==> src/rtl/muldiv_pkg.sv <==
// muldiv_pkg: shared types and constants for the multiply/divide sequencer.
// Divider support is built only when MULDIV_DIV_EN is defined.
package muldiv_pkg;

  localparam int ITER  = 32;
  localparam int CNT_W = 5;

  typedef enum logic [2:0] {
    IDLE,
    MULT,
    DIV,
    FIX,
    DONE
  } state_t;

  typedef enum logic {
    OP_MULT = 1'b0,
    OP_DIV  = 1'b1
  } op_t;

  function automatic logic [31:0] mag(
    input logic [31:0] v
  );
    return v[31] ? -v : v;
  endfunction

endpackage

==> src/rtl/muldiv_if.sv <==
// muldiv_if: start/operand request and HI/LO result bundle.
// master is the main control unit, slave is the sequencer.
interface muldiv_if;

  logic        start_mult;
  logic        start_div;
  logic [31:0] op_a;
  logic [31:0] op_b;
  logic        busy;
  logic        done;
  logic        div_zero;
  logic [31:0] hi;
  logic [31:0] lo;

  modport master (
    output start_mult,
    output start_div,
    output op_a,
    output op_b,
    input  busy,
    input  done,
    input  div_zero,
    input  hi,
    input  lo
  );

  modport slave (
    input  start_mult,
    input  start_div,
    input  op_a,
    input  op_b,
    output busy,
    output done,
    output div_zero,
    output hi,
    output lo
  );

endinterface

==> src/rtl/muldiv_div_step.sv <==
// muldiv_div_step: one restoring-division step on unsigned magnitudes.
// Used by muldiv_seq only when MULDIV_DIV_EN is defined.
module muldiv_div_step (
  input  logic [31:0] part_rem,
  input  logic        dbit,
  input  logic [31:0] divisor,
  output logic [31:0] rem_next,
  output logic        q_bit
);

  logic [32:0] shifted;
  logic [32:0] diff;

  assign shifted = {part_rem, dbit};
  assign diff    = shifted - {1'b0, divisor};

  // part_rem < divisor, so a clear borrow means the subtract fits
  assign q_bit    = ~diff[32];
  assign rem_next = q_bit ? diff[31:0] : shifted[31:0];

endmodule

==> src/rtl/muldiv_seq.sv <==
// muldiv_seq: iterative signed multiply/divide sequencer owning HI/LO.
// Define MULDIV_DIV_EN to build the divider path and DIV state.
module muldiv_seq
  import muldiv_pkg::*;
(
  input  logic    clk,
  input  logic    reset,
  muldiv_if.slave bus
);

  state_t           state_q;
  state_t           state_d;
  logic [CNT_W-1:0] cnt_q;
  op_t              op_q;
  logic             sa_q;
  logic             sb_q;
  logic             dz_q;
  logic [31:0]      mag_q;
  logic [31:0]      wh_q;
  logic [31:0]      wl_q;
  logic [31:0]      hi_q;
  logic [31:0]      lo_q;

  logic        ready;
  logic        acc_mult;
  logic        acc_div;
  logic        div_by0;
  logic        last;
  logic [32:0] msum;
  logic [63:0] prod;
  logic [63:0] prod_fix;
  logic [31:0] hi_fix;
  logic [31:0] lo_fix;

  assign ready = (state_q == IDLE)
              || (state_q == DONE);

  assign acc_mult = ready && bus.start_mult;

`ifdef MULDIV_DIV_EN
  assign acc_div = ready
                && bus.start_div
                && !bus.start_mult;
`else
  logic unused_div;
  assign unused_div = bus.start_div;
  assign acc_div    = 1'b0;
`endif

  assign div_by0 = acc_div
                && (bus.op_b == 32'd0);

  assign last = (cnt_q == CNT_W'(ITER - 1));

  always_comb begin
    state_d = state_q;
    unique case (state_q)
      IDLE, DONE: begin
        state_d = IDLE;
        if (acc_mult)
          state_d = MULT;
        else if (acc_div)
          state_d = div_by0 ? DONE : DIV;
      end
      MULT: if (last) state_d = FIX;
`ifdef MULDIV_DIV_EN
      DIV:  if (last) state_d = FIX;
`endif
      FIX:  state_d = DONE;
      default: state_d = IDLE;
    endcase
  end

  always_ff @(posedge clk) begin
    if (reset)
      state_q <= IDLE;
    else
      state_q <= state_d;
  end

  // shift-add: wh is the accumulator, wl the
  // multiplier draining into the product low half
  assign msum = {1'b0, wh_q}
              + (wl_q[0] ? {1'b0, mag_q} : 33'd0);

`ifdef MULDIV_DIV_EN
  logic [31:0] d_rem;
  logic        d_bit;

  muldiv_div_step u_step (
    .part_rem (wh_q),
    .dbit     (wl_q[31]),
    .divisor  (mag_q),
    .rem_next (d_rem),
    .q_bit    (d_bit)
  );
`endif

  assign prod     = {wh_q, wl_q};
  assign prod_fix = (sa_q ^ sb_q) ? -prod : prod;

  always_comb begin
    hi_fix = prod_fix[63:32];
    lo_fix = prod_fix[31:0];
    if (op_q == OP_DIV) begin
      hi_fix = sa_q ? -wh_q : wh_q;
      lo_fix = (sa_q ^ sb_q) ? -wl_q : wl_q;
    end
  end

  always_ff @(posedge clk) begin
    if (reset) begin
      cnt_q <= '0;
      op_q  <= OP_MULT;
      sa_q  <= 1'b0;
      sb_q  <= 1'b0;
      dz_q  <= 1'b0;
      mag_q <= '0;
      wh_q  <= '0;
      wl_q  <= '0;
      hi_q  <= '0;
      lo_q  <= '0;
    end else if (acc_mult || acc_div) begin
      cnt_q <= '0;
      op_q  <= acc_mult ? OP_MULT : OP_DIV;
      sa_q  <= bus.op_a[31];
      sb_q  <= bus.op_b[31];
      dz_q  <= div_by0;
      wh_q  <= '0;
      if (acc_mult) begin
        mag_q <= mag(bus.op_a);
        wl_q  <= mag(bus.op_b);
      end else begin
        mag_q <= mag(bus.op_b);
        wl_q  <= mag(bus.op_a);
      end
    end else if (state_q == MULT) begin
      cnt_q <= cnt_q + CNT_W'(1);
      wh_q  <= msum[32:1];
      wl_q  <= {msum[0], wl_q[31:1]};
    end
`ifdef MULDIV_DIV_EN
    else if (state_q == DIV) begin
      cnt_q <= cnt_q + CNT_W'(1);
      wh_q  <= d_rem;
      wl_q  <= {wl_q[30:0], d_bit};
    end
`endif
    else if (state_q == FIX) begin
      hi_q <= hi_fix;
      lo_q <= lo_fix;
    end
  end

  assign bus.busy = (state_q == MULT)
                 || (state_q == DIV)
                 || (state_q == FIX);

  assign bus.done     = (state_q == DONE);
  assign bus.div_zero = dz_q;
  assign bus.hi       = hi_q;
  assign bus.lo       = lo_q;

endmodule
==> src/flat_wrapper.sv <==
// flat-port wrapper written by rule: the top's interface ports become plain ports
module muldiv_seq_flat import muldiv_pkg::*;
  (clk, reset, bus_start_mult, bus_start_div, bus_op_a, bus_op_b, bus_busy, bus_done, bus_div_zero, bus_hi, bus_lo);
  muldiv_if bus_i ();
  input  logic clk;
  input  logic reset;
  input wire logic [$bits(bus_i.start_mult)-1:0] bus_start_mult;
  input wire logic [$bits(bus_i.start_div)-1:0] bus_start_div;
  input wire logic [$bits(bus_i.op_a)-1:0] bus_op_a;
  input wire logic [$bits(bus_i.op_b)-1:0] bus_op_b;
  output wire logic [$bits(bus_i.busy)-1:0] bus_busy;
  output wire logic [$bits(bus_i.done)-1:0] bus_done;
  output wire logic [$bits(bus_i.div_zero)-1:0] bus_div_zero;
  output wire logic [$bits(bus_i.hi)-1:0] bus_hi;
  output wire logic [$bits(bus_i.lo)-1:0] bus_lo;
  assign bus_i.start_mult = bus_start_mult;
  assign bus_i.start_div = bus_start_div;
  assign bus_i.op_a = bus_op_a;
  assign bus_i.op_b = bus_op_b;
  assign bus_busy = bus_i.busy;
  assign bus_done = bus_i.done;
  assign bus_div_zero = bus_i.div_zero;
  assign bus_hi = bus_i.hi;
  assign bus_lo = bus_i.lo;
  muldiv_seq u_core (.clk(clk), .reset(reset), .bus(bus_i));
endmodule
==> config.mk <==
export PLATFORM = asap7
export DESIGN_NAME = muldiv_seq_flat
export DESIGN_NICKNAME = d
export VERILOG_FILES = /design/src/rtl/muldiv_pkg.sv /design/src/rtl/muldiv_if.sv /design/src/rtl/muldiv_div_step.sv /design/src/rtl/muldiv_seq.sv /design/src/flat_wrapper.sv
export SDC_FILE = /design/constraint.sdc
export NUM_CORES = 1
export LEC_CHECK = 0
export ABC_AREA = 1
export BUFFER_PORTS_ARGS = -buffer_cell BUFx4_ASAP7_75t_R
export CORE_ASPECT_RATIO = 1.4
export CORE_MARGIN = 1
export CORE_UTILIZATION = 60
export CORNER = TC
export CTS_CLUSTER_DIAMETER = 8
export DETAILED_ROUTE_END_ITERATION = 8
export GPL_TIMING_DRIVEN = 0
export PLACE_DENSITY = 0.85
export SLEW_MARGIN = 20
export SYNTH_ARGS = -nofsm -noshare
export SYNTH_HDL_FRONTEND = slang
export SYNTH_SLANG_ARGS = --single-unit
==> constraint.sdc <==
# times in ps, capacitances in fF
create_clock -name clk -period 670 [get_ports clk]
set_clock_uncertainty 10 [all_clocks]
set_input_delay 100.5 -clock clk [delete_from_list [all_inputs] [get_ports clk]]
set_output_delay 100.5 -clock clk [all_outputs]
set_load 3 [all_outputs]
==> results of run 1 <==
==> path summary, 6_finish.rpt <==
path | start | to | cells past startpoint
max | u_core.wl_q[0]$_SDFFE_PP0P_ | u_core.wh_q[15]$_SDFFE_PP0P_ | 12
min reg2reg | u_core.sb_q$_SDFFE_PP0P_ | u_core.sb_q$_SDFFE_PP0P_ | 1
max reg2reg | u_core.wl_q[0]$_SDFFE_PP0P_ | u_core.wh_q[15]$_SDFFE_PP0P_ | 12
min | reset | u_core.state_q[0]$_SDFFE_PP0P_ | 2
==> registers in the layout, indices dropped and copies added (netlist names) <==
name            flops
u_core.bus.hi      32
u_core.bus.lo      32
u_core.cnt_q        5
u_core.mag_q       32
u_core.sa_q         1
u_core.sb_q         1
u_core.state_q      3
u_core.wh_q        32
u_core.wl_q        32
==> cells in the mapped netlist (all sizes together), types with 9 or more instances <==
cell	count	share of area (%)
INV	317	6.6
AO21	212	8.8
NAND2	174	8.0
AOI21	170	9.4
DFFHQN	170	24
NOR2	151	6.7
OA21	145	7.0
XOR2	111	8.5
OAI21	97	5.4
BUF	79	3.1
AND2	63	2.6
AND3	49	2.0
OR3	43	1.8
NAND3	28	2.1
AND4	13	0.63
XNOR2	12	0.92
OR2	11	0.46
NOR3	9	0.69
==> where the power goes <==
group / internal (W) / switching (W) / total, W
Combinational: 0.000141 / 0.000167 / 0.000307
Clock: 0.000212 / 0.000146 / 0.000357
Sequential: 0.000322 / 0.0000220 / 0.000344
Total: 0.000674 / 0.000334 / 0.00101
==> metal layers <==
metal | GRT usage (%) | vias to the layer above | wire (um)
M1 | - | 6379 | -
M2 | 26.6 | 8767 | 1520
M7 | 0 | - | 0
M6 | 0 | 0 | 2
M4 | 3.10 | 202 | 464
M5 | 7.23 | 4 | 390
M3 | 34.5 | 988 | 2960
==> cell families (layout without fill, tap and decap cells) <==
| logic type | after synthesis | in the layout | synth area share (%) |
|---|---|---|---|
| AO/OA/AOI/OAI | 636 | 636 | 31.6 |
| XOR/XNOR | 123 | 123 | 9.40 |
| buffers and inverters | 396 | 559 | 9.74 |
| adder cells (fa/ha/maj) | 1 | 1 | 0.0970 |
| flip-flops | 170 | 170 | 23.6 |
| other | 1 | 1 | 0.0208 |
| AND/OR/NAND/NOR | 552 | 552 | 25.6 |
==> area by class of cell <==
type                            count  area [sq um]
Tie cell                            1        0.0437
Buffer                             79          6.52
Tap cell                          162          4.72
Fill cell                        1817           108
Multi-Input combinational cell   1312           140
Timing Repair Buffer              132          13.5
Clock buffer                       20          6.30
Inverter                          317          14.0
Sequential cell                   170          49.6
Clock inverter                     11          2.01
==> per-stage QoR <==
| stage | instances | hold slack (ps) | total power (W) | cell area, sq um |
|---|---|---|---|---|
| 2_1_floorplan | 1879 | 43.9 | 0.000602 | 210 |
| 3_3_place_gp | 2173 | 45.2 | 0.000654 | 229 |
| 3_5_place_dp | 2173 | 47.3 | 0.000657 | 229 |
| 4_1_cts | 2204 | 32.2 | 0.00101 | 237 |
| 5_1_grt | 2204 | 32.8 | 0.00103 | 237 |
| 6_report | 2204 | 35.1 | 0.00101 | 237 |
==> cell usage in the layout (no fill, tap or decap), types with 8 or more instances in the layout <==
| master | instances |
|---|---|
| AND2x2_ASAP7_75t_R | 62 |
| AND3x1_ASAP7_75t_R | 49 |
| AND4x1_ASAP7_75t_R | 13 |
| AO21x1_ASAP7_75t_R | 212 |
| AOI21x1_ASAP7_75t_R | 170 |
| BUFx16f_ASAP7_75t_R | 16 |
| BUFx2_ASAP7_75t_R | 71 |
| BUFx4_ASAP7_75t_R | 132 |
| DFFHQNx1_ASAP7_75t_R | 170 |
| INVx1_ASAP7_75t_R | 309 |
| INVx2_ASAP7_75t_R | 8 |
| NAND2x1_ASAP7_75t_R | 148 |
| NAND2x2_ASAP7_75t_R | 26 |
| NAND3x1_ASAP7_75t_R | 28 |
| NOR2x1_ASAP7_75t_R | 136 |
| NOR2x2_ASAP7_75t_R | 15 |
| NOR3x1_ASAP7_75t_R | 9 |
| OA21x2_ASAP7_75t_R | 145 |
| OAI21x1_ASAP7_75t_R | 97 |
| OR2x2_ASAP7_75t_R | 11 |
| OR3x1_ASAP7_75t_R | 42 |
| XNOR2x2_ASAP7_75t_R | 11 |
| XOR2x2_ASAP7_75t_R | 108 |
==> critical path, cell delays in order, from the launching register on <==
cell,delay [ps]
DFFHQNx1_ASAP7_75t_R,79
BUFx12f_ASAP7_75t_R,36
BUFx6f_ASAP7_75t_R,28
NOR2x1_ASAP7_75t_R,22
INVx1_ASAP7_75t_R,17
FAx1_ASAP7_75t_R,34
AOI211x1_ASAP7_75t_R,37
NOR2x1_ASAP7_75t_R,36
NAND2x1_ASAP7_75t_R,19
AND2x2_ASAP7_75t_R,27
OAI21x1_ASAP7_75t_R,23
XOR2x1_ASAP7_75t_R,29
AOI21x1_ASAP7_75t_R,11
==> impl_metrics.sql, run 1 <==
INSERT INTO impl_metrics (metric_group, metric, value, unit) VALUES
('run_status', 'status', 'completed', ''),
('route', 'detail-route-antenna-nets', '0', ''),
('worst_setup_path', 'critical_path_startpoint_category', 'flip-flop', ''),
('worst_setup_path', 'crit_fanout', '10', ''),
('cts', 'cts_tree', 'done', ''),
('place', 'port-buffer-count', '132', ''),
('die', 'initial_utilization', '61.0', '%'),
('cts', 'cts_resized', '0', ''),
('cts', 'cts-buffers-inserted', '17', ''),
('place', 'post-dp-hpwl', '4500', 'um'),
('route', 'drc_errors', '0', ''),
('worst_setup_path', 'setup.reg_to_reg.worst_slack', '246', 'ps'),
('place', 'preCtsSetupSlack', '251', 'ps'),
('grt', 'via_count_of_the_first_global_routing_pass', '15640', ''),
('synth', 'synthesis.area_per_instance', '0.112', 'sq um'),
('final_layout', 'post_route_cells_drive_above_1_share', '30.9', '%'),
('final_layout', 'finish.utilization', '68.7', '%'),
('timing', 'max_freq', '2360', 'MHz'),
('power', 'power_leakage', '220', 'nW'),
('timing', 'post-route-worst-setup-slack', '246', 'ps'),
('final_layout', 'layout.nets', '2099', ''),
('synth', 'syn-num-nets', '1948', ''),
('die', 'core-area', '345', 'sq um'),
('timing', 'min_period', '424', 'ps'),
('cts', 'post-cts-setup-buffers', '0', ''),
('grt', 'grt_first_pass_wirelength', '8050', 'um'),
('place', 'finalWeightedCongestion', '0.668', ''),
('cts', 'cts_root_buffer', 'BUFx8_ASAP7_75t_R', ''),
('cts', 'htree_num_levels', '4', ''),
('route', 'via_count', '16340', ''),
('synth', 'yosys_warnings', '1', ''),
('synth', 'post_synth_num_cell_types', '39', ''),
('route', 'detail_route.first_pass.iterations', '4', ''),
('worst_setup_path', 'crit_path_required_time', '731', 'ps'),
('cts', 'cts_sinks', '170', ''),
('route', 'avgRoutedWirePerCell', '2.42', 'um'),
('cts', 'clk_latency', '83', 'ps'),
('route', 'detail_route.vias_per_cell', '7.41', ''),
('timing', 'rsz0062_at_grt', 'no', ''),
('timing', 'final.setup.tns', '0', 'ps'),
('die', 'core.rowCount', '81', ''),
('cts', 'post_cts_hold_buffer_count', '0', ''),
('die', 'total_die_area', '431', 'sq um'),
('cts', 'clkTransAtPathRegs', '15', 'ps'),
('synth', 'syn_area', '210', 'sq um'),
('worst_setup_path', 'setup.worst_path.end_class', 'flip-flop', ''),
('die', 'die_h', '24.2', 'um'),
('timing', 'max_slew.worst_pin.slew', '92.0', 'ps'),
('synth', 'synth-seq-area-share', '23.6', '%'),
('worst_setup_path', 'worst-setup-path-type', 'flip-flop to flip-flop', ''),
('worst_setup_path', 'worst-endpoint-arrival', '485', 'ps'),
('timing', 'finalCritPeriodShare', '63.2', '%'),
('synth', 'synth-main-ff-cell', 'DFFHQNx1_ASAP7_75t_R', ''),
('power', 'power_per_cell_area', '4260', 'nW/um^2'),
('job', 'max_cap_violations', '0', ''),
('synth', 'ys_async_sr_fraction', '0', '%'),
('timing', 'setup_viol_count_final', '0', ''),
('timing', 'timing_hold_violations_final', '0', ''),
('cts', 'clock_path_buffers', '2', ''),
('final_layout', 'area.growth.synth_to_final', '12.6', '%'),
('grt', 'track_usage', '14.8', '%'),
('route', 'drt_iter0_drc', '301', ''),
('grt', 'globalRouteOverflowTotal', '0', ''),
('die', 'floorplan.io_pins', '135', ''),
('die', 'fp.dieW', '17.8', 'um'),
('route', 'finalWirelength', '5330', 'um'),
('final_layout', 'antenna_cells', '0', ''),
('min_path', 'min_path_type', 'primary input to flip-flop', ''),
('timing', 'finalMaxSlewViolations', '0', ''),
('power', 'ir_worst_vdd', '2.31', 'mV'),
('synth', 'synthesized_instance_count', '1879', ''),
('timing', 'maxSlewHeadroom', '71.2', '%'),
('grt', 'largest_net_degree_at_the_start_of_global_routing', '17', ''),
('synth', 'number_of_flip_flops_and_latches_in_the_synthesized_netlist', '170', '');
No activity file was read; power rests on OpenSTA's default activity.
==> inputs of run 2 (changes only) <==
ABC_AREA = 0   (was 1)
CORE_UTILIZATION = 55   (was 60)
PLACE_DENSITY = 0.82   (was 0.85)
clock period = 350 ps   (was 670 ps; I/O delays follow)
==> run 2 against run 1 <==
Net effect: via count is 7.1% lower; final cell count decreased by 12%; critical path type unchanged; largest cell class unchanged; setup slack got worse by 390 ps; clock power increased by 100%; combinational power grew 81%; the run now ends with negative setup slack unresolved; sequential share of layout area up 1.2 points; die area shrank 0.32%.
==> impl_metrics.sql, run 2 <==
INSERT INTO impl_metrics (metric_group, metric, value, unit) VALUES
('die', 'die_h', '24.1', 'um'),
('job', 'max_cap_violations', '0', ''),
('timing', 'post-route-worst-setup-slack', '-145', 'ps'),
('worst_setup_path', 'cpMostUsedCell', 'BUFx12f_ASAP7_75t_R', ''),
('worst_setup_path', 'setup.worst_path.end_class', 'flip-flop', ''),
('grt', 'top_usage_layer', 'M3', ''),
('route', 'm2Wirelength', '1520', 'um'),
('grt', 'track_usage', '13.6', '%'),
('timing', 'max_slew.worst_pin.slew', '78.7', 'ps'),
('timing', 'min_period', '495', 'ps'),
('grt', 'grtUsagem2', '26.1', '%'),
('grt', 'globalRouteOverflowTotal', '0', ''),
('worst_setup_path', 'worst-setup-path-type', 'flip-flop to flip-flop', ''),
('final_layout', 'post_route_cells_drive_above_1_share', '49.9', '%'),
('route', 'm3WireLength', '2770', 'um'),
('worst_setup_path', 'worst-endpoint-arrival', '550', 'ps'),
('die', 'core.rowCount', '81', ''),
('worst_setup_path', 'critical_path_startpoint_category', 'flip-flop', ''),
('route', 'm4RoutedLength', '440', 'um'),
('synth', 'yosys_warnings', '1', ''),
('grt', 'grt_first_pass_wirelength', '7420', 'um'),
('synth', 'syn-num-nets', '1651', ''),
('synth', 'synth-seq-area-share', '25.8', '%'),
('die', 'floorplan.io_pins', '135', ''),
('synth', 'synth_area_leaders', 'DFFHQNx1_ASAP7_75t_R 26%, XNOR2x2_ASAP7_75t_R 9.1%, OA211x2_ASAP7_75t_R 8.0%', ''),
('route', 'avgRoutedWirePerCell', '2.56', 'um'),
('synth', 'syn_area', '192', 'sq um'),
('place', 'post-dp-hpwl', '3910', 'um'),
('grt', 'use_m3', '32.5', '%'),
('worst_setup_path', 'cpPeakStageDelay', '53', 'ps'),
('timing', 'maxSlewHeadroom', '75.4', '%'),
('final_layout', 'mostFrequentLayoutCells', '170 x DFFHQNx1_ASAP7_75t_R, 155 x NAND2x1_ASAP7_75t_R, 132 x OA211x2_ASAP7_75t_R, 128 x BUFx4_ASAP7_75t_R, 122 x INVx1_ASAP7_75t_R', ''),
('final_layout', 'stdcell_count', '1939', ''),
('run_status', 'violations', 'negative setup slack', ''),
('place', 'finalWeightedCongestion', '0.639', ''),
('min_path', 'min_path_type', 'primary input to flip-flop', ''),
('grt', 'grt_use_m4', '2.24', '%'),
('final_layout', 'fillers', '1825', ''),
('grt', 'via_count_of_the_first_global_routing_pass', '14042', ''),
('place', 'post-place-cells', '1876', ''),
('cts', 'clk_latency', '82', 'ps'),
('power', 'power_leakage', '224', 'nW'),
('final_layout', 'final_common_cell', 'DFFHQNx1_ASAP7_75t_R', ''),
('worst_setup_path', 'crit_fanout', '3', ''),
('grt', 'largest_net_degree_at_the_start_of_global_routing', '17', ''),
('synth', 'netlist.area_leader.share', '25.8', '%'),
('power', 'ir_worst_vdd', '5.48', 'mV'),
('final_layout', 'multi_input_area', '129', 'sq um'),
('worst_setup_path', 'timing.critical_path.cells', 'BUFx6f, BUFx12f, BUFx12f, BUFx12f, BUFx12f, OR2x2, FAx1, INVx1, OR3x1, AO31x2, AO221x1, AO211x2, NAND3x2, AO221x1, XNOR2x2, AOI21x1', ''),
('die', 'core-area', '345', 'sq um'),
('route', 'detail_route.vias_per_cell', '7.82', ''),
('place', 'dpl-instance-area', '212', 'sq um'),
('synth', 'number_of_flip_flops_and_latches_in_the_synthesized_netlist', '170', ''),
('place', 'preCtsSetupSlack', '-187', 'ps'),
('synth', 'synth_top_area_cell', 'DFFHQNx1_ASAP7_75t_R', ''),
('cts', 'cts_root_buffer', 'BUFx8_ASAP7_75t_R', ''),
('synth', 'post-synth-top-count-cell', 'DFFHQNx1_ASAP7_75t_R', ''),
('route', 'drt_iter0_drc', '383', ''),
('cts', 'cts-buffers-inserted', '17', ''),
('synth', 'synth-main-ff-cell', 'DFFHQNx1_ASAP7_75t_R', ''),
('timing', 'setup_viol_count_final', '71', ''),
('route', 'finalWirelength', '4960', 'um'),
('cts', 'htree_num_levels', '4', ''),
('cts', 'cts_sinks', '170', ''),
('worst_setup_path', 'worst_path_max_delay_cell', 'DFFHQNx1_ASAP7_75t_R', ''),
('route', 'detail_route.first_pass.iterations', '4', ''),
('route', 'detail-route-antenna-nets', '0', ''),
('synth', 'post_synth_num_cell_types', '38', ''),
('timing', 'rsz0062_at_grt', 'yes', ''),
('cts', 'clkTransAtPathRegs', '14', 'ps'),
('route', 'via_count', '15172', ''),
('run_status', 'status', 'finished, violations left', ''),
('synth', 'netlist_top_cells_count', '170 x DFFHQNx1_ASAP7_75t_R, 155 x NAND2x1_ASAP7_75t_R, 132 x OA211x2_ASAP7_75t_R', ''),
('final_layout', 'register_area', '49.6', 'sq um'),
('synth', 'synthesized_instance_count', '1582', ''),
('die', 'total_die_area', '429', 'sq um'),
('cts', 'cts_tree', 'done', ''),
('timing', 'holdWs', '1.33', 'ps'),
('die', 'fp.dieW', '17.8', 'um'),
('timing', 'finalMaxSlewViolations', '0', ''),
('die', 'initial_utilization', '55.7', '%'),
('timing', 'max_freq', '2020', 'MHz'),
('worst_setup_path', 'crit_path_required_time', '405', 'ps'),
('timing', 'timing_hold_violations_final', '0', ''),
('final_layout', 'layout_cell_area_excl_fill', '224', 'sq um'),
('synth', 'synthesis.area_per_instance', '0.122', 'sq um'),
('final_layout', 'antenna_cells', '0', ''),
('final_layout', 'area.growth.synth_to_final', '16.5', '%'),
('timing', 'finalCritPeriodShare', '141', '%'),
('cts', 'clock_path_buffers', '2', ''),
('power', 'power_per_cell_area', '8580', 'nW/um^2'),
('place', 'port-buffer-count', '132', ''),
('route', 'drc_errors', '0', ''),
('final_layout', 'layout.nets', '1833', ''),
('cts', 'post_cts_hold_buffer_count', '0', ''),
('synth', 'ys_async_sr_fraction', '0', '%');
## run 2: worst paths after layout
check | cells after the start | to | start | slack (ps)
max | 16 | u_core.wh_q[29]$_SDFFE_PP0P_ | u_core.wl_q[0]$_SDFFE_PP0P_ | -145
min reg2reg | 1 | u_core.mag_q[31]$_SDFFE_PP0P_ | u_core.mag_q[31]$_SDFFE_PP0P_ | 45
min | 3 | u_core.mag_q[27]$_SDFFE_PP0P_ | bus_op_a[27] | 1
max reg2reg | 16 | u_core.wh_q[29]$_SDFFE_PP0P_ | u_core.wl_q[0]$_SDFFE_PP0P_ | -145
## run 2: power by group
part | internal, W | switching, W | total [W]
Combinational | 0.000302 | 0.000253 | 0.000555
Sequential | 0.000614 | 0.0000347 | 0.000649
Clock | 0.000453 | 0.000265 | 0.000718
Total | 0.00137 | 0.000553 | 0.00192
## run 2: cells by family (layout without fill, tap and decap cells)
group                    after synthesis  in the layout  share of synthesized area [%]
AO/OA/AOI/OAI                        424            424                           24.9
XOR/XNOR                             178            178                           14.9
adder cells (fa/ha/maj)               13             13                          0.925
buffers and inverters                248            443                           7.54
flip-flops                           170            170                           25.8
other                                  1              1                         0.0228
AND/OR/NAND/NOR                      548            548                           25.9
## run 2: stage by stage
stage	util, %	power [W]	setup TNS [ps]
2_1_floorplan	-	0.00111	-3183
3_3_place_gp	61.4	0.00119	-6541
3_5_place_dp	61.4	0.00120	-6760
4_1_cts	64.7	0.00191	-4224
5_1_grt	64.9	0.00195	-5030
6_report	64.9	0.00192	-4600
## run 2: timing repair
action                                  4_1_cts  5_1_grt
cloned                                        1        1
pin swaps                                    31       23
setup buffers                                23        7
endpoints found under the hold margin         0        0
endpoints found under the setup margin       81       84
gates resized for setup                      25        4
## run 2: routing by layer
layer,part of all wire [%],vias up
M6,0.040,2
M2,31,8189
M3,56,1008
M5,4.4,3
M1,-,5818
M7,0.081,-
M4,8.9,152
## run 2: worst max-delay path, delay by kind of cell, from the launching register on
family | cells | cell delay [ps]
buffers and inverters | 6 | 120
AO/OA/AOI/OAI | 5 | 140
XOR/XNOR | 1 | 38
flip-flops | 1 | 53
adder cells (fa/ha/maj) | 1 | 32
AND/OR/NAND/NOR | 3 | 79
## run 2: cell type report
type / count / area share (%)
plain buffers: 125 / 4.66
well taps: 162 / 2.11
clock buffers: 24 / 3.22
repair buffers: 163 / 7.44
tie cells: 1 / 0.0195
inverters: 123 / 2.42
flip-flops and latches: 170 / 22.1
clock inverters: 8 / 0.436
multi-input cells: 1163 / 57.6
==> inputs of run 3 (changes only) <==
ABC_AREA = 1   (was 0)
CORE_UTILIZATION = 56   (was 55)
PLACE_DENSITY = 0.83   (was 0.82)
==> run 3 against run 2 <==
Net effect: the flow still finishes with violations (negative setup slack); die area increased by 6.8%; critical endpoint is now u_core.wh_q[7]$_SDFFE_PP0P_; register-to-register slack improved by 110 ps; global-route usage increased by 0.77 points; fmax increased by 29%; largest cell class unchanged; largest power group unchanged; core utilization increased by 2.0 points; wire length increased by 12%; power increased by 3.8%; flip-flop and latch count unchanged; count of clock-buffer cells in the layout decreased by 4; clock power decreased by 4.6%; cell area increased by 11%; final cell count increased by 18%.
==> impl_metrics.sql, run 3 (same netlist as run 1, synthesis figures left out) <==
INSERT INTO impl_metrics (metric_group, metric, value, unit) VALUES
('run_status', 'status', 'finished, violations left', ''),
('run_status', 'violations', 'negative setup slack', ''),
('timing', 'finalMaxSlewViolations', '0', ''),
('timing', 'max_freq', '2620', 'MHz'),
('power', 'total_power', '0.00199', 'W'),
('timing', 'min_period', '382', 'ps'),
('power', 'power_per_cell_area', '8060', 'nW/um^2'),
('timing', 'rsz0062_at_grt', 'yes', ''),
('worst_setup_path', 'r2r-start', 'u_core.wl_q[0]$_SDFFE_PP0P_', ''),
('timing', 'timing_hold_violations_final', '0', ''),
('worst_setup_path', 'crit_path_required_time', '406', 'ps'),
('die', 'core.rowCount', '84', ''),
('place', 'port-buffer-count', '132', ''),
('grt', 'via_count_of_the_first_global_routing_pass', '16114', ''),
('worst_setup_path', 'setup.reg_to_reg.worst_slack', '-32', 'ps'),
('cts', 'cts_sinks', '170', ''),
('route', 'drt_iter0_drc', '294', ''),
('worst_setup_path', 'critical_path.startpoint', 'u_core.wl_q[0]$_SDFFE_PP0P_', ''),
('worst_setup_path', 'worst_r2r_path_depth', '11', ''),
('die', 'initial_utilization', '56.9', '%'),
('timing', 'holdWs', '2.81', 'ps'),
('route', 'm4RoutedLength', '458', 'um'),
('route', 'm3WireLength', '3120', 'um'),
('route', 'm2Wirelength', '1610', 'um'),
('cts', 'clkTransAtPathRegs', '16', 'ps'),
('cts', 'clock_path_buffers', '2', ''),
('place', 'post-dp-hpwl', '4540', 'um'),
('final_layout', 'finish.utilization', '66.9', '%'),
('route', 'detail_route.first_pass.iterations', '4', ''),
('power', 'power_leakage', '238', 'nW'),
('cts', 'htree_num_levels', '4', ''),
('power', 'ir_worst_vdd', '4.89', 'mV'),
('grt', 'globalRouteOverflowTotal', '0', ''),
('timing', 'maxSlewHeadroom', '69.9', '%'),
('final_layout', 'post_route_cells_drive_above_1_share', '35.6', '%'),
('route', 'detail-route-antenna-nets', '0', ''),
('timing', 'setup_viol_count_final', '52', ''),
('route', 'detail_route.vias_per_cell', '7.38', ''),
('worst_setup_path', 'crit_path_end', 'u_core.wh_q[7]$_SDFFE_PP0P_', ''),
('die', 'total_die_area', '458', 'sq um'),
('final_layout', 'area.growth.synth_to_final', '17.6', '%'),
('cts', 'cts_tree', 'done', ''),
('cts', 'clk_latency', '81', 'ps'),
('worst_setup_path', 'critical_path_startpoint_category', 'flip-flop', ''),
('min_path', 'min_path_type', 'primary input to flip-flop', ''),
('cts', 'cts-buffers-inserted', '17', ''),
('final_layout', 'stdcell_count', '2296', ''),
('place', 'finalWeightedCongestion', '0.665', ''),
('grt', 'largest_net_degree_at_the_start_of_global_routing', '17', ''),
('die', 'floorplan.io_pins', '135', ''),
('grt', 'track_usage', '14.4', '%'),
('route', 'drc_errors', '0', ''),
('timing', 'finalCritPeriodShare', '109', '%'),
('place', 'post-place-cells', '2179', ''),
('worst_setup_path', 'capturing_point_of_the_worst_reg2reg_path', 'u_core.wh_q[7]$_SDFFE_PP0P_', ''),
('worst_setup_path', 'worst-setup-path-type', 'flip-flop to flip-flop', ''),
('route', 'finalWirelength', '5580', 'um'),
('grt', 'grt_first_pass_wirelength', '8290', 'um'),
('final_layout', 'layout.nets', '2184', ''),
('die', 'fp.dieW', '18.4', 'um'),
('route', 'via_count', '16949', ''),
('timing', 'max_slew.worst_pin.slew', '96.2', 'ps'),
('die', 'die_h', '24.9', 'um'),
('die', 'core-area', '370', 'sq um'),
('final_layout', 'antenna_cells', '0', ''),
('cts', 'cts_root_buffer', 'BUFx8_ASAP7_75t_R', ''),
('route', 'avgRoutedWirePerCell', '2.43', 'um'),
('final_layout', 'mostFrequentLayoutCells', '296 x INVx1_ASAP7_75t_R, 212 x AO21x1_ASAP7_75t_R, 170 x AOI21x1_ASAP7_75t_R, 169 x DFFHQNx1_ASAP7_75t_R, 145 x OA21x2_ASAP7_75t_R', ''),
('worst_setup_path', 'setup.worst_path.end_class', 'flip-flop', ''),
('timing', 'post-route-worst-setup-slack', '-32.4', 'ps'),
('worst_setup_path', 'worst-endpoint-arrival', '438', 'ps'),
('final_layout', 'final_common_cell', 'INVx1_ASAP7_75t_R', ''),
('worst_setup_path', 'crit_fanout', '5', ''),
('job', 'max_cap_violations', '0', '');
## run 3: area by class of cell
cell class                 count  area (sq um)
multi-input combinational   1312           143
fill                        1848           122
tie                            1        0.0437
clock inverter                12          1.87
timing repair buffer         218          21.5
inverter                     317          14.2
clock buffer                  20          6.25
sequential                   170          49.6
tap                          168          4.90
buffer                        78          6.60
## run 3: stage by stage
stage                     TNS [ps]  setup WS (ps)  area, sq um
after CTS                     -532          -26.3          245
after floorplan               -202          -25.4          211
after global placement       -1043          -51.4          229
final                         -736          -32.4          247
after detailed placement     -1164          -52.7          229
after global routing         -1069          -39.5          247
## run 3: metal layers
layer  track usage, %  vias up  part of all wire, %
M1                  -     6545                    -
M2               25.6     9113                   29
M3               34.0     1059                   56
M4               2.46      232                  8.2
M5               7.21        0                  7.0
M6                  0        0                    0
M7                  0        -                    0
## run 3: how the worst min path moves through the flow
stage	from	end	slack, ps	depth (start not counted)
after floorplan	reset	u_core.state_q[0]$_SDFFE_PP0P_	42	1
after global placement	u_core.sb_q$_SDFFE_PP0P_	u_core.sb_q$_SDFFE_PP0P_	46	1
after detailed placement	u_core.sb_q$_SDFFE_PP0P_	u_core.sb_q$_SDFFE_PP0P_	48	1
after CTS	bus_op_a[13]	u_core.mag_q[13]$_SDFFE_PP0P_	0.05	4
after global routing	bus_op_a[25]	u_core.mag_q[25]$_SDFFE_PP0P_	0.2	3
final	bus_op_a[30]	u_core.mag_q[30]$_SDFFE_PP0P_	3	3
## run 3: power by group
group | internal, W | total (W) | switching (W)
combinational | 0.000309 | 0.000650 | 0.000342
clock | 0.000404 | 0.000685 | 0.000281
sequential | 0.000616 | 0.000659 | 0.0000431
## run 3: timing repair
action	CTS	global route
gates resized for setup	35	11
setup buffers	53	22
hold buffers	11	0
hold endpoints to repair	10	0
setup endpoints to repair	52	62
pin swaps	57	38
## run 3: worst max-delay path: stages (launching register included)
cell and delay [ps]:
DFFHQNx2_ASAP7_75t_R 76, BUFx12f_ASAP7_75t_R 29, BUFx12f_ASAP7_75t_R 20, NOR2x2_ASAP7_75t_R 13
INVx2_ASAP7_75t_R 10, FAx1_ASAP7_75t_R 28, AOI211x1_ASAP7_75t_R 36, NOR2x1_ASAP7_75t_R 34
NAND2x1_ASAP7_75t_R 19, AND2x2_ASAP7_75t_R 28, XOR2x2_ASAP7_75t_R 35, OA21x2_ASAP7_75t_R 22
